===== src/rtl/borda_event_scheduler.sv =====
`default_nettype none
// ============================================================================
// Module   : borda_event_scheduler
// Purpose  : Rising-edge event scheduler for a two-channel edge-detection
//            datapath. Each channel keeps a saturating count of pending
//            edges. Pending events are offered round-robin on one
//            valid/ready port. Each channel also has a sticky overflow flag.
// Ports    : clk        - system clock, rising edge
//            rst        - asynchronous reset, active-low
//            entrada    - level inputs, bit i = channel i
//            enable     - 1 = count new edges, 0 = discard them
//            evt_ready  - consumer accepts the offered event
//            clear_ovf  - synchronous clear of both overflow flags
//            evt_valid  - event offered (registered)
//            evt_chan   - channel of the offered event (registered)
//            pending0/1 - per-channel pending counts
//            overflow   - sticky per-channel overflow flags
// Revision : 1.0 - initial release
// ============================================================================
module borda_event_scheduler #(
  parameter int CNT_W = 4
) (
  input  logic             clk,
  input  logic             rst,
  input  logic [1:0]       entrada,
  input  logic             enable,
  input  logic             evt_ready,
  input  logic             clear_ovf,
  output logic             evt_valid,
  output logic             evt_chan,
  output logic [CNT_W-1:0] pending0,
  output logic [CNT_W-1:0] pending1,
  output logic [1:0]       overflow
);

  typedef enum logic [0:0] {
    S_IDLE  = 1'b0,
    S_OFFER = 1'b1
  } state_t;

  state_t           r_state;
  state_t           w_state_nxt;
  logic [1:0]       r_prev;
  logic [1:0]       w_rise;
  logic [CNT_W-1:0] r_cnt     [2];
  logic [CNT_W-1:0] w_cnt_nxt [2];
  logic [1:0]       w_ovf_set;
  logic [1:0]       r_ovf;
  logic             r_valid;
  logic             r_chan;
  logic             r_last_grant;
  logic             w_valid_nxt;
  logic             w_chan_nxt;
  logic             w_lg_nxt;
  logic             w_accept;

  // Round-robin pick: when both channels are pending, take the one that was
  // not granted last. Otherwise take whichever one is pending.
  function automatic logic arb(input logic nz0, input logic nz1, input logic lg);
    if (nz0 && nz1) return ~lg;
    else if (nz1)   return 1'b1;
    else            return 1'b0;
  endfunction

  assign w_rise   = entrada & ~r_prev;
  assign w_accept = r_valid & evt_ready;

  for (genvar i = 0; i < 2; i++) begin : g_chan
    logic w_inc;
    logic w_dec;
    logic w_at_max;

    assign w_inc    = w_rise[i] & enable;
    // A channel is only offered while its count is nonzero. The decrement
    // therefore never underflows.
    assign w_dec    = w_accept & (r_chan == 1'(i));
    assign w_at_max = (r_cnt[i] == {CNT_W{1'b1}});

    always_comb begin
      w_cnt_nxt[i] = r_cnt[i];
      w_ovf_set[i] = 1'b0;
      if (w_inc && !w_dec) begin
        if (w_at_max) w_ovf_set[i] = 1'b1;
        else          w_cnt_nxt[i] = r_cnt[i] + CNT_W'(1);
      end else if (w_dec && !w_inc) begin
        w_cnt_nxt[i] = r_cnt[i] - CNT_W'(1);
      end
    end
  end

  always_comb begin
    w_state_nxt = r_state;
    w_valid_nxt = r_valid;
    w_chan_nxt  = r_chan;
    w_lg_nxt    = r_last_grant;
    case (r_state)
      S_IDLE: begin
        w_valid_nxt = 1'b0;
        if ((|r_cnt[0]) || (|r_cnt[1])) begin
          w_chan_nxt  = arb(|r_cnt[0], |r_cnt[1], r_last_grant);
          w_valid_nxt = 1'b1;
          w_state_nxt = S_OFFER;
        end
      end
      S_OFFER: begin
        w_valid_nxt = 1'b1;
        if (evt_ready) begin
          // Arbitrate on the post-update counts. The channel just accepted
          // becomes the new last grant.
          w_lg_nxt = r_chan;
          if ((|w_cnt_nxt[0]) || (|w_cnt_nxt[1])) begin
            w_chan_nxt = arb(|w_cnt_nxt[0], |w_cnt_nxt[1], r_chan);
          end else begin
            w_valid_nxt = 1'b0;
            w_state_nxt = S_IDLE;
          end
        end
      end
      default: begin
        w_valid_nxt = 1'b0;
        w_state_nxt = S_IDLE;
      end
    endcase
  end

  always_ff @(posedge clk or negedge rst) begin
    if (!rst) begin
      r_state      <= S_IDLE;
      r_prev       <= 2'b00;
      r_cnt[0]     <= '0;
      r_cnt[1]     <= '0;
      r_ovf        <= 2'b00;
      r_valid      <= 1'b0;
      r_chan       <= 1'b0;
      r_last_grant <= 1'b1;
    end else begin
      r_state      <= w_state_nxt;
      r_prev       <= entrada;
      r_cnt[0]     <= w_cnt_nxt[0];
      r_cnt[1]     <= w_cnt_nxt[1];
      // If a flag is set in the same cycle as the clear, the set wins.
      r_ovf        <= clear_ovf ? w_ovf_set : (r_ovf | w_ovf_set);
      r_valid      <= w_valid_nxt;
      r_chan       <= w_chan_nxt;
      r_last_grant <= w_lg_nxt;
    end
  end

  assign evt_valid = r_valid;
  assign evt_chan  = r_chan;
  assign pending0  = r_cnt[0];
  assign pending1  = r_cnt[1];
  assign overflow  = r_ovf;

endmodule
`default_nettype wire

===== config.mk =====
export PLATFORM = ihp-sg13g2
export DESIGN_NAME = borda_event_scheduler
export DESIGN_NICKNAME = d
export VERILOG_FILES = /design/src/rtl/borda_event_scheduler.sv
export SDC_FILE = /design/constraint.sdc
export NUM_CORES = 1
export LEC_CHECK = 0
export BUFFER_PORTS_ARGS = -buffer_cell sg13g2_buf_2
export CAP_MARGIN = 20
export CORE_MARGIN = 25
export CORE_UTILIZATION = 40
export DETAILED_ROUTE_END_ITERATION = 10
export HOLD_SLACK_MARGIN = 0.03
export PLACE_DENSITY = 0.59
export SLEW_MARGIN = 0
export SYNTH_ARGS = -nofsm -noshare
export SYNTH_HDL_FRONTEND = slang
export SYNTH_SLANG_ARGS = --single-unit

===== constraint.sdc =====
create_clock -name clk -period 1.1 [get_ports clk]
set_input_delay 0.33 -clock clk [delete_from_list [all_inputs] [get_ports clk]]
set_output_delay 0.33 -clock clk [all_outputs]
set_load 0.02 [all_outputs]

==> results of run 1 <==
[synthesized netlist by cell type]
cell type / n / share of area
a21o_1: 4 / 0.031
a21oi_1: 7 / 0.039
a221oi_1: 1 / 0.0090
a22oi_1: 3 / 0.020
and2_1: 5 / 0.028
and3_1: 3 / 0.024
buf_2: 3 / 0.017
buf_8: 1 / 0.015
dfrbpq_1: 15 / 0.46
inv_1: 6 / 0.020
inv_2: 1 / 0.0045
nand2_1: 7 / 0.031
nand2b_1: 5 / 0.028
nand3_1: 6 / 0.034
nand3b_1: 5 / 0.039
nand4_1: 2 / 0.013
nor2_1: 5 / 0.022
nor2b_1: 2 / 0.011
nor2b_2: 2 / 0.016
nor3_1: 8 / 0.045
nor4_1: 1 / 0.0067
o21ai_1: 12 / 0.067
or2_1: 1 / 0.0056
or3_1: 1 / 0.0079
xnor2_1: 1 / 0.0090
[cell usage in the layout (no fill, tap or decap)]
cell type / instances
buf_2: 25
buf_1: 25
dfrbpq_1: 15
o21ai_1: 12
nor3_1: 8
inv_1: 7
nand2_1: 7
a21oi_1: 7
nand3_1: 6
nand3b_1: 5
nand2b_1: 5
and2_1: 5
nor2_1: 5
a21o_1: 4
a22oi_1: 3
nor2b_2: 2
nand4_1: 2
nor2b_1: 2
and3_1: 2
a221oi_1: 1
inv_2: 1
and3_2: 1
or3_1: 1
or2_1: 1
xnor2_1: 1
nor4_1: 1
buf_4: 1
[layer usage]
| metal | up-vias | wire length, um | track usage |
|---|---|---|---|
| Metal3 | 9 | 1621 | 0.06562 |
| Metal2 | 396 | 1732 | 0.09350 |
| Metal1 | 481 | - | - |
| Metal4 | 0 | 27 | 0 |
| Metal5 | - | 0 | 0 |
[report_power, final]
group	total (W)	internal [W]	switching, W
logic	0.000740	0.000302	0.000438
clock network	0.000222	0.0000927	0.000130
registers	0.00101	0.000926	0.0000880
total	0.00198	0.00132	0.000655
[registers in the layout, summed over array words and instances, names as in the netlist]
signal,flops
evt_chan,1
r_prev,2
pending1,4
overflow,2
evt_valid,1
r_last_grant,1
pending0,4
[worst min-delay path by stage]
stage,slack [ps],end,start
floorplan,270,r_last_grant,r_last_grant
global placement,280,overflow[1],overflow[1]
detailed placement,290,overflow[1],overflow[1]
CTS,230,r_prev[1],entrada[1]
global route,210,r_prev[1],entrada[1]
finish,230,r_prev[1],entrada[1]
[cell type report]
class,instances,area [um^2]
multi-input combinational,81,789.3
clock inverter,1,5.443
sequential,15,734.8
clock buffer,5,45.36
fill,226,1811
inverter,7,39.92
timing repair buffer,46,377.4
[repair_timing]
item                       4_1_cts  5_1_grt
setup endpoints to repair        0        3
gates resized for setup          0        2
setup buffers                    0        3
[logic make-up after synthesis]
logic type	after synthesis	synth area share
buf+inv	11	0.05618
xor+xnor	1	0.008989
flops	15	0.4551
compound gates	27	0.1674
simple gates	53	0.3124
[through the flow]
step | instance area (um^2) | total power [W] | utilization | hold WS, ps | instances
floorplan | 1615 | 0.001508 | - | 267.4 | 107
global placement | 1918 | 0.001737 | 0.5043 | 279.5 | 146
detailed placement | 1918 | 0.001758 | 0.5043 | 292.8 | 146
CTS | 1969 | 0.001981 | 0.5177 | 225.1 | 152
global route | 1992 | 0.002114 | 0.5239 | 206.3 | 155
finish | 1992 | 0.001976 | 0.5239 | 232.6 | 155
[worst reg2reg max path, stage delays in order (launching register included)]
cell and delay, ps:
dfrbpq_1 200, nand3b_1 80, buf_4 110, nor2b_2 170
nand2b_1 110, o21ai_1 50, a221oi_1 140
==> reports/metrics.csv, run 1 <==
metric;value;unit
post-DR wirelength/cell;21.81;um
type of origin of the critical path;flop;
largest net degree at the start of global routing;9;
Critical Path AT;700;ps
setup ws final;74.33;ps
hpwl dp;2654;um
unrepaired setup endpoints after global routing;no;
CP startpoint;pending0[0];
clock slew at reported path FFs;50;ps
reg2reg setup slack;100;ps
vias in the first global route;917;
Worst-Skew Late Latency;190;ps
GRT overflow;0;
r2r startpoint;evt_chan;
core area;0.003803;mm^2
Post-Syn Area per Cell;15.09;um^2
Synth Register Bits;15;
max incr delay on CP;230;ps
Worst Setup EP;pending0[0];
cell-by-cell trace of the critical path;buf_1 -> buf_2;
vias per std cell;5.716;
yosys warns;1;
DRC Markers;0;
initial drt markers;55;
cells after synthesis;107;
antenna cells;0;
total track usage;0.03900;
first-pass iteration count of the detailed router;4;
CTS tree;built;
r2r worst-path depth;6;
share of cells above drive strength 1;0.1935;
Final setup viols;0;
Final Skew;10.06;ps
full die area;0.01289;mm^2
cell count along the critical path;2;
gp weighted congestion;0.4912;
Period minus WS final;1026;ps
Power per Cell Area;991.9;mW/mm^2
peak supply drop;7.905;mV
PortBufs;18;
die extent in x;113.5;um
synthesized area;0.001615;mm^2
Least-Margin Pin Slew;331.4;ps
Antenna Violating Nets Remaining;0;
final hold viol count;0;
Yosys cell types;25;
initial antenna violation count;0;
status;finished, final reports clean;
CTS buffer count;5;
Layout Nets;163;
CP Max Fanout;6;
sum of negative setup slack;0;ps
clk sink count;15;
register area share after synthesis;0.4551;
tap cells;0;
max-fanout violation count;0;
Post-Route WL;3381;um
die height;113.5;um
# IOs;19;
Mapped Nets;114;
CTS Buffer Depth;2;
Clock Root Buffer;buf_2;
crit end category;output pin;
first-pass GRT wire length;5414;um
Reg-to-Reg End;pending0[2];
Vias;886;
Crit Path Class;flop to output pin;
Period Utilization, post-route;0.9324;
Hold Crit Depth;1;
DP Worst Slack;-68.14;ps
fmax;0.9750;GHz
Slew HR;0.8678;
row count;16;
Worst Path Required;770;ps
# hold bufs at CTS;0;
Max Cap Viol;0;
Hold WC Path Type;primary input to flop;
Critical-path top delay cell;dfrbpq_1;
Leakage;121.3;nW
H-tree levels;2;
final slew viol count;0;
worst path bufs/invs;2;
initial core utilization;0.4246;
family with the most delay on the worst path;buffers and inverters;
area grow syn2layout;23.37;%
Power figures use the tool's default switching activity.
==> run 2: changes to the inputs <==
--- a/config.mk
+++ b/config.mk
@@ -6,12 +6,11 @@
 export NUM_CORES = 1
 export LEC_CHECK = 0
 export BUFFER_PORTS_ARGS = -buffer_cell sg13g2_buf_2
-export CAP_MARGIN = 20
 export CORE_MARGIN = 25
 export CORE_UTILIZATION = 40
 export DETAILED_ROUTE_END_ITERATION = 10
 export HOLD_SLACK_MARGIN = 0.03
-export PLACE_DENSITY = 0.59
+export PLACE_DENSITY_LB_ADDON = 0.15
 export SLEW_MARGIN = 0
 export SYNTH_ARGS = -nofsm -noshare
 export SYNTH_HDL_FRONTEND = slang
==> run 2 against run 1 <==
Net effect: cell count decreased by 3.9%; worst hold slack better by 0.54 ps; power down 1.3%; via count up 1.0%; sequential power is essentially flat; worst setup slack gained 5.0 ps; register-to-register slack is essentially flat; global-route usage decreased by 0.13 points; clock-buffer cell count unchanged; critical endpoint unchanged; sequential share of layout area rose by 0.88 points; largest power group unchanged; wire length is 6.3% lower.
==> reports/metrics.csv, run 2 (synthesized netlist as in run 1, its figures left out) <==
metric;value;unit;change
tap cells;0;;unchanged
peak supply drop;7.050;mV;was 7.905 mV
Least-Margin Pin Slew;314.4;ps;was 331.4 ps
fmax;0.9798;GHz;was 0.9750 GHz
clk sink count;15;;unchanged
reg2reg setup slack;100;ps;about the same
Leakage;123.0;nW;was 121.3 nW
initial core utilization;0.4246;;unchanged
Worst-Skew Late Latency;190;ps;about the same
full die area;0.01289;mm^2;unchanged
type of origin of the critical path;flop;;unchanged
# resized after CTS;0;;unchanged
Metal4 WL post-DR;99;um;was 27 um
Power per Cell Area;1000;mW/mm^2;was 991.9 mW/mm^2
# hold bufs at CTS;0;;unchanged
HP Start;entrada[1];;unchanged
Final Skew;8.597;ps;was 10.06 ps
core area;0.003803;mm^2;unchanged
# IOs;19;;unchanged
Post-Route WL;3168;um;was 3381 um
commonest cells after routing, fill and taps aside;buf_2 (25), buf_1 (19), dfrbpq_1 (14);;was buf_2 (25), buf_1 (25), dfrbpq_1 (15)
WL Metal2;1494;um;was 1732 um
area grow syn2layout;20.79;%;was 23.37%
Critical Path AT;690;ps;was 700 ps
GRT overflow;0;;unchanged
share of cells above drive strength 1;0.2013;;was 0.1935
CTS Buffer Depth;2;;unchanged
post-layout total power;0.001951;W;was 0.001976 W
total track usage;0.03770;;was 0.03900
Vias;895;;was 886
PortBufs;18;;unchanged
first-pass GRT wire length;5292;um;was 5414 um
die extent in x;113.5;um;unchanged
final hold viol count;0;;unchanged
r2r startpoint;evt_chan;;unchanged
CP Max Fanout;7;;was 6
largest net degree at the start of global routing;9;;unchanged
Fin Hold WS;233.1;ps;was 232.6 ps
routed wl Metal3;1574;um;was 1621 um
Period minus WS final;1021;ps;was 1026 ps
max-fanout violation count;0;;unchanged
sum of negative setup slack;0;ps;unchanged
unrepaired setup endpoints after global routing;no;;unchanged
final slew viol count;0;;unchanged
highest routed metal layer;Metal4;;unchanged
gp weighted congestion;0.4888;;was 0.4912
post-DR wirelength/cell;21.26;um;was 21.81 um
DP Cell Count;143;;was 146
clock slew at reported path FFs;50;ps;about the same
initial antenna violation count;0;;unchanged
row count;16;;unchanged
Antenna Violating Nets Remaining;0;;unchanged
setup ws final;79.35;ps;was 74.33 ps
vias in the first global route;922;;was 917
Hold WC Path Type;primary input to flop;;unchanged
Clock Root Buffer;buf_2;;unchanged
crit end category;output pin;;unchanged
initial drt markers;60;;was 55
Slew HR;0.8746;;was 0.8678
Worst Path Required;770;ps;about the same
setup bufs post-CTS;0;;unchanged
Final setup viols;0;;unchanged
status;finished, final reports clean;;unchanged
first-pass iteration count of the detailed router;4;;unchanged
CTS buffer count;5;;unchanged
hpwl dp;2497;um;was 2654 um
CTS tree;built;;unchanged
DP Worst Slack;-36.06;ps;was -68.14 ps
most common cell after layout, fill and taps aside;buf_2;;
H-tree levels;2;;unchanged
vias per std cell;6.007;;was 5.716
CP startpoint;pending0[0];;unchanged
Crit Path Class;flop to output pin;;unchanged
Max Cap Viol;0;;unchanged
DRC Markers;0;;unchanged
non-filler cells, final;149;;was 155
antenna cells;0;;unchanged
Period Utilization, post-route;0.9279;;was 0.9324
Layout Nets;157;;was 163
die height;113.5;um;unchanged
run 2: changes by cell type in the layout (fill, tap and decap cells not counted), sizes merged:
cell	before	now
buf	51	45
run 2: layout make-up:
type                    instances  area (um^2)
flip-flops and latches         15        736.6
repair buffers                 40        333.9
inverters                       7        39.92
fillers                       230         1853
clock buffers                   5        45.36
multi-input cells              81        789.3
clock inverters                 1        5.443
run 2: stage by stage:
step                        util  instance area (um^2)
after detailed placement  0.4990                  1898
final                     0.5129                  1950
after global placement    0.4990                  1898
after CTS                 0.5124                  1949
after global routing      0.5129                  1950
after floorplan                -                  1615
run 2: report_power, final:
part | total (W) | internal (W) | switching (W)
clock | 0.000221 | 0.0000926 | 0.000128
combinational | 0.000708 | 0.000294 | 0.000414
sequential | 0.00102 | 0.000928 | 0.0000944
total | 0.00195 | 0.00131 | 0.000637
run 2: layer usage:
metal	global-route usage	vias up
Metal5	0	-
Metal3	0.06505	24
Metal1	-	473
Metal2	0.08825	398
Metal4	0	0
run 2: critical path, cell delays in order, from the launching register on:
cell and delay [ps]:
dfrbpq_1 210, buf_1 150, buf_2 140
run 2: path summary, 6_finish.rpt:
kind                          endpoint  depth (start not counted)
max reg2reg                pending0[2]                          6
min in group asynchronous    evt_valid                          1
max in group asynchronous  pending1[3]                          2
min                          r_prev[1]                          1
min reg2reg                overflow[1]                          2
max                        pending0[0]                          2
==> run 3: changes to the inputs <==
--- a/config.mk
+++ b/config.mk
@@ -6,11 +6,11 @@
 export NUM_CORES = 1
 export LEC_CHECK = 0
 export BUFFER_PORTS_ARGS = -buffer_cell sg13g2_buf_2
-export CORE_MARGIN = 25
 export CORE_UTILIZATION = 40
 export DETAILED_ROUTE_END_ITERATION = 10
 export HOLD_SLACK_MARGIN = 0.03
 export PLACE_DENSITY_LB_ADDON = 0.15
+export REMOVE_ABC_BUFFERS = 1
 export SLEW_MARGIN = 0
 export SYNTH_ARGS = -nofsm -noshare
 export SYNTH_HDL_FRONTEND = slang
==> run 3 against run 2 <==
Net effect: final area increased by 3.7%; sequential cell count unchanged; die area decreased by 25%; critical path type unchanged; highest routed layer unchanged.
==> reports/metrics.csv, run 3 (synthesized netlist as in run 1, its figures left out) <==
metric;value;unit;change
Worst-Skew Late Latency;190;ps;about the same
die height;98.54;um;was 113.5 um
core area;0.003803;mm^2;unchanged
max-fanout violation count;0;;unchanged
vias in the first global route;918;;was 922
Antenna Violating Nets Remaining;0;;unchanged
Slew HR;0.8923;;was 0.8746
Critical Path AT;710;ps;was 690 ps
GRT overflow;0;;unchanged
crit end category;output pin;;unchanged
Hold Crit Depth;1;;unchanged
vias per std cell;5.924;;was 6.007
antenna cells;0;;unchanged
full die area;0.009709;mm^2;was 0.01289 mm^2
CTS Buffer Depth;2;;unchanged
DP Worst Slack;-113.3;ps;was -36.06 ps
area grow syn2layout;25.28;%;was 20.79%
final slew viol count;0;;unchanged
reg2reg setup slack;90;ps;was 100 ps
initial drt markers;46;;was 60
Final Skew;7.492;ps;was 8.597 ps
Worst Path Required;770;ps;about the same
# IOs;19;;unchanged
tap cells;0;;unchanged
fin util;0.5320;;was 0.5129
Logic pwr share;0.354;;was 0.363
r2r worst-path depth;6;;unchanged
Period Utilization, post-route;0.9486;;was 0.9279
most common cell after layout, fill and taps aside;buf_1;;was buf_2
clock slew at reported path FFs;50;ps;about the same
gp weighted congestion;0.4780;;was 0.4888
Period minus WS final;1043;ps;was 1021 ps
setup ws final;56.58;ps;was 79.35 ps
share of cells above drive strength 1;0.2038;;was 0.2013
row count;16;;unchanged
die extent in x;98.54;um;was 113.5 um
Vias;930;;was 895
Crit Path Class;flop to output pin;;unchanged
Critical-path top delay cell;dfrbpq_1;;unchanged
H-tree levels;2;;unchanged
Post-Route WL;3353;um;was 3168 um
CP Max Fanout;7;;unchanged
initial core utilization;0.4246;;unchanged
CTS buffer count;5;;unchanged
dpl cell area;0.001894;mm^2;was 0.001898 mm^2
clk sink count;15;;unchanged
Internal;0.001311;W;was 0.001314 W
largest net degree at the start of global routing;9;;unchanged
max incr delay on CP;210;ps;about the same
Fin Hold WS;238.5;ps;was 233.1 ps
type of origin of the critical path;flop;;unchanged
busiest grt layer;Metal2;;unchanged
Final setup viols;0;;unchanged
Leakage;118.2;nW;was 123.0 nW
post-route cell area;0.002023;mm^2;was 0.001950 mm^2
post-DR wirelength/cell;21.36;um;was 21.26 um
commonest cells after routing, fill and taps aside;buf_1 (27), buf_2 (24), dfrbpq_1 (13);;was buf_2 (25), buf_1 (19), dfrbpq_1 (14)
Clk pwr share;0.110;;was 0.113
Least-Margin Pin Slew;270.0;ps;was 314.4 ps
Fill cells;233;;was 230
unrepaired setup endpoints after global routing;yes;;was no
status;finished, final reports clean;;unchanged
first-pass iteration count of the detailed router;4;;unchanged
Metal4 usage;0;;unchanged
Seq pwr share;0.536;;was 0.524
final hold viol count;0;;unchanged
cell-by-cell trace of the critical path;buf_1 -> buf_2;;unchanged
Layout Nets;165;;was 157
total net switching power;0.0006485;W;was 0.0006367 W
CTS tree;built;;unchanged
routing usage on Metal3;0.08587;;was 0.06505
peak supply drop;8.045;mV;was 7.050 mV
Global Route Metal2 Usage;0.1345;;was 0.08825
PortBufs;18;;unchanged
initial antenna violation count;0;;unchanged
Clock Root Buffer;buf_2;;unchanged
first-pass GRT wire length;5508;um;was 5292 um
fmax;0.9584;GHz;was 0.9798 GHz
Switching Fraction;0.3309;;was 0.3263
Hold WC Path Type;primary input to flop;;unchanged
Max Cap Viol;0;;unchanged
hpwl dp;2471;um;was 2497 um
Power per Cell Area;968.7;mW/mm^2;was 1000 mW/mm^2
DRC Markers;0;;unchanged
total track usage;0.05361;;was 0.03770
==> run 3: routing by layer <==
metal,part of all wire,wire [um],vias up
Metal1,-,-,489
Metal2,0.51,1714,421
Metal3,0.46,1547,20
Metal4,0.027,91,0
Metal5,0,0,-
==> run 3: worst paths after layout <==
kind                          endpoint         from
hold reg to reg            overflow[1]  overflow[1]
setup / recovery           pending0[0]  pending0[0]
min in group asynchronous  pending0[2]          rst
max in group asynchronous  pending1[0]          rst
hold / removal               r_prev[0]   entrada[0]
setup reg to reg           pending0[2]     evt_chan
==> run 3: power groups by stage <==
stage | sequential (W) | clock [W] | combinational [W]
after floorplan | 0.00114 | 0 | 0.000320
after global placement | 0.00105 | 0 | 0.000659
after detailed placement | 0.00106 | 0 | 0.000675
after CTS | 0.00105 | 0.000226 | 0.000683
after global routing | 0.00107 | 0.000254 | 0.000769
final | 0.00105 | 0.000216 | 0.000693
==> run 3: repair_timing <==
item                                    in CTS  in global routing
hold buffers                                 0                  0
setup buffers                                0                  8
endpoints found under the setup margin       0                  6
gates resized for setup                      0                  4
==> run 3: cell type report <==
cell class	count	area [um^2]	share of cell area
multi-input combinational	81	796.5	0.3937
sequential	15	738.5	0.3650
timing repair buffer	48	397.4	0.1964
clock buffer	5	45.36	0.02242
inverter	7	39.92	0.01973
clock inverter	1	5.443	0.002691
==> run 3: through the flow <==
| stage | total power [W] | setup TNS (ps) | instances |
|---|---|---|---|
| floorplan | 0.001456 | 0 | 103 |
| global placement | 0.001712 | -392.1 | 143 |
| detailed placement | 0.001734 | -483.2 | 143 |
| CTS | 0.001957 | 0 | 149 |
| global route | 0.002094 | -6.359 | 157 |
| finish | 0.001960 | 0 | 157 |
==> run 3: worst max-delay path: cells and delay by family (launching register included) <==
kind,cells,cell delay (ps)
flops,1,210
buf+inv,2,310
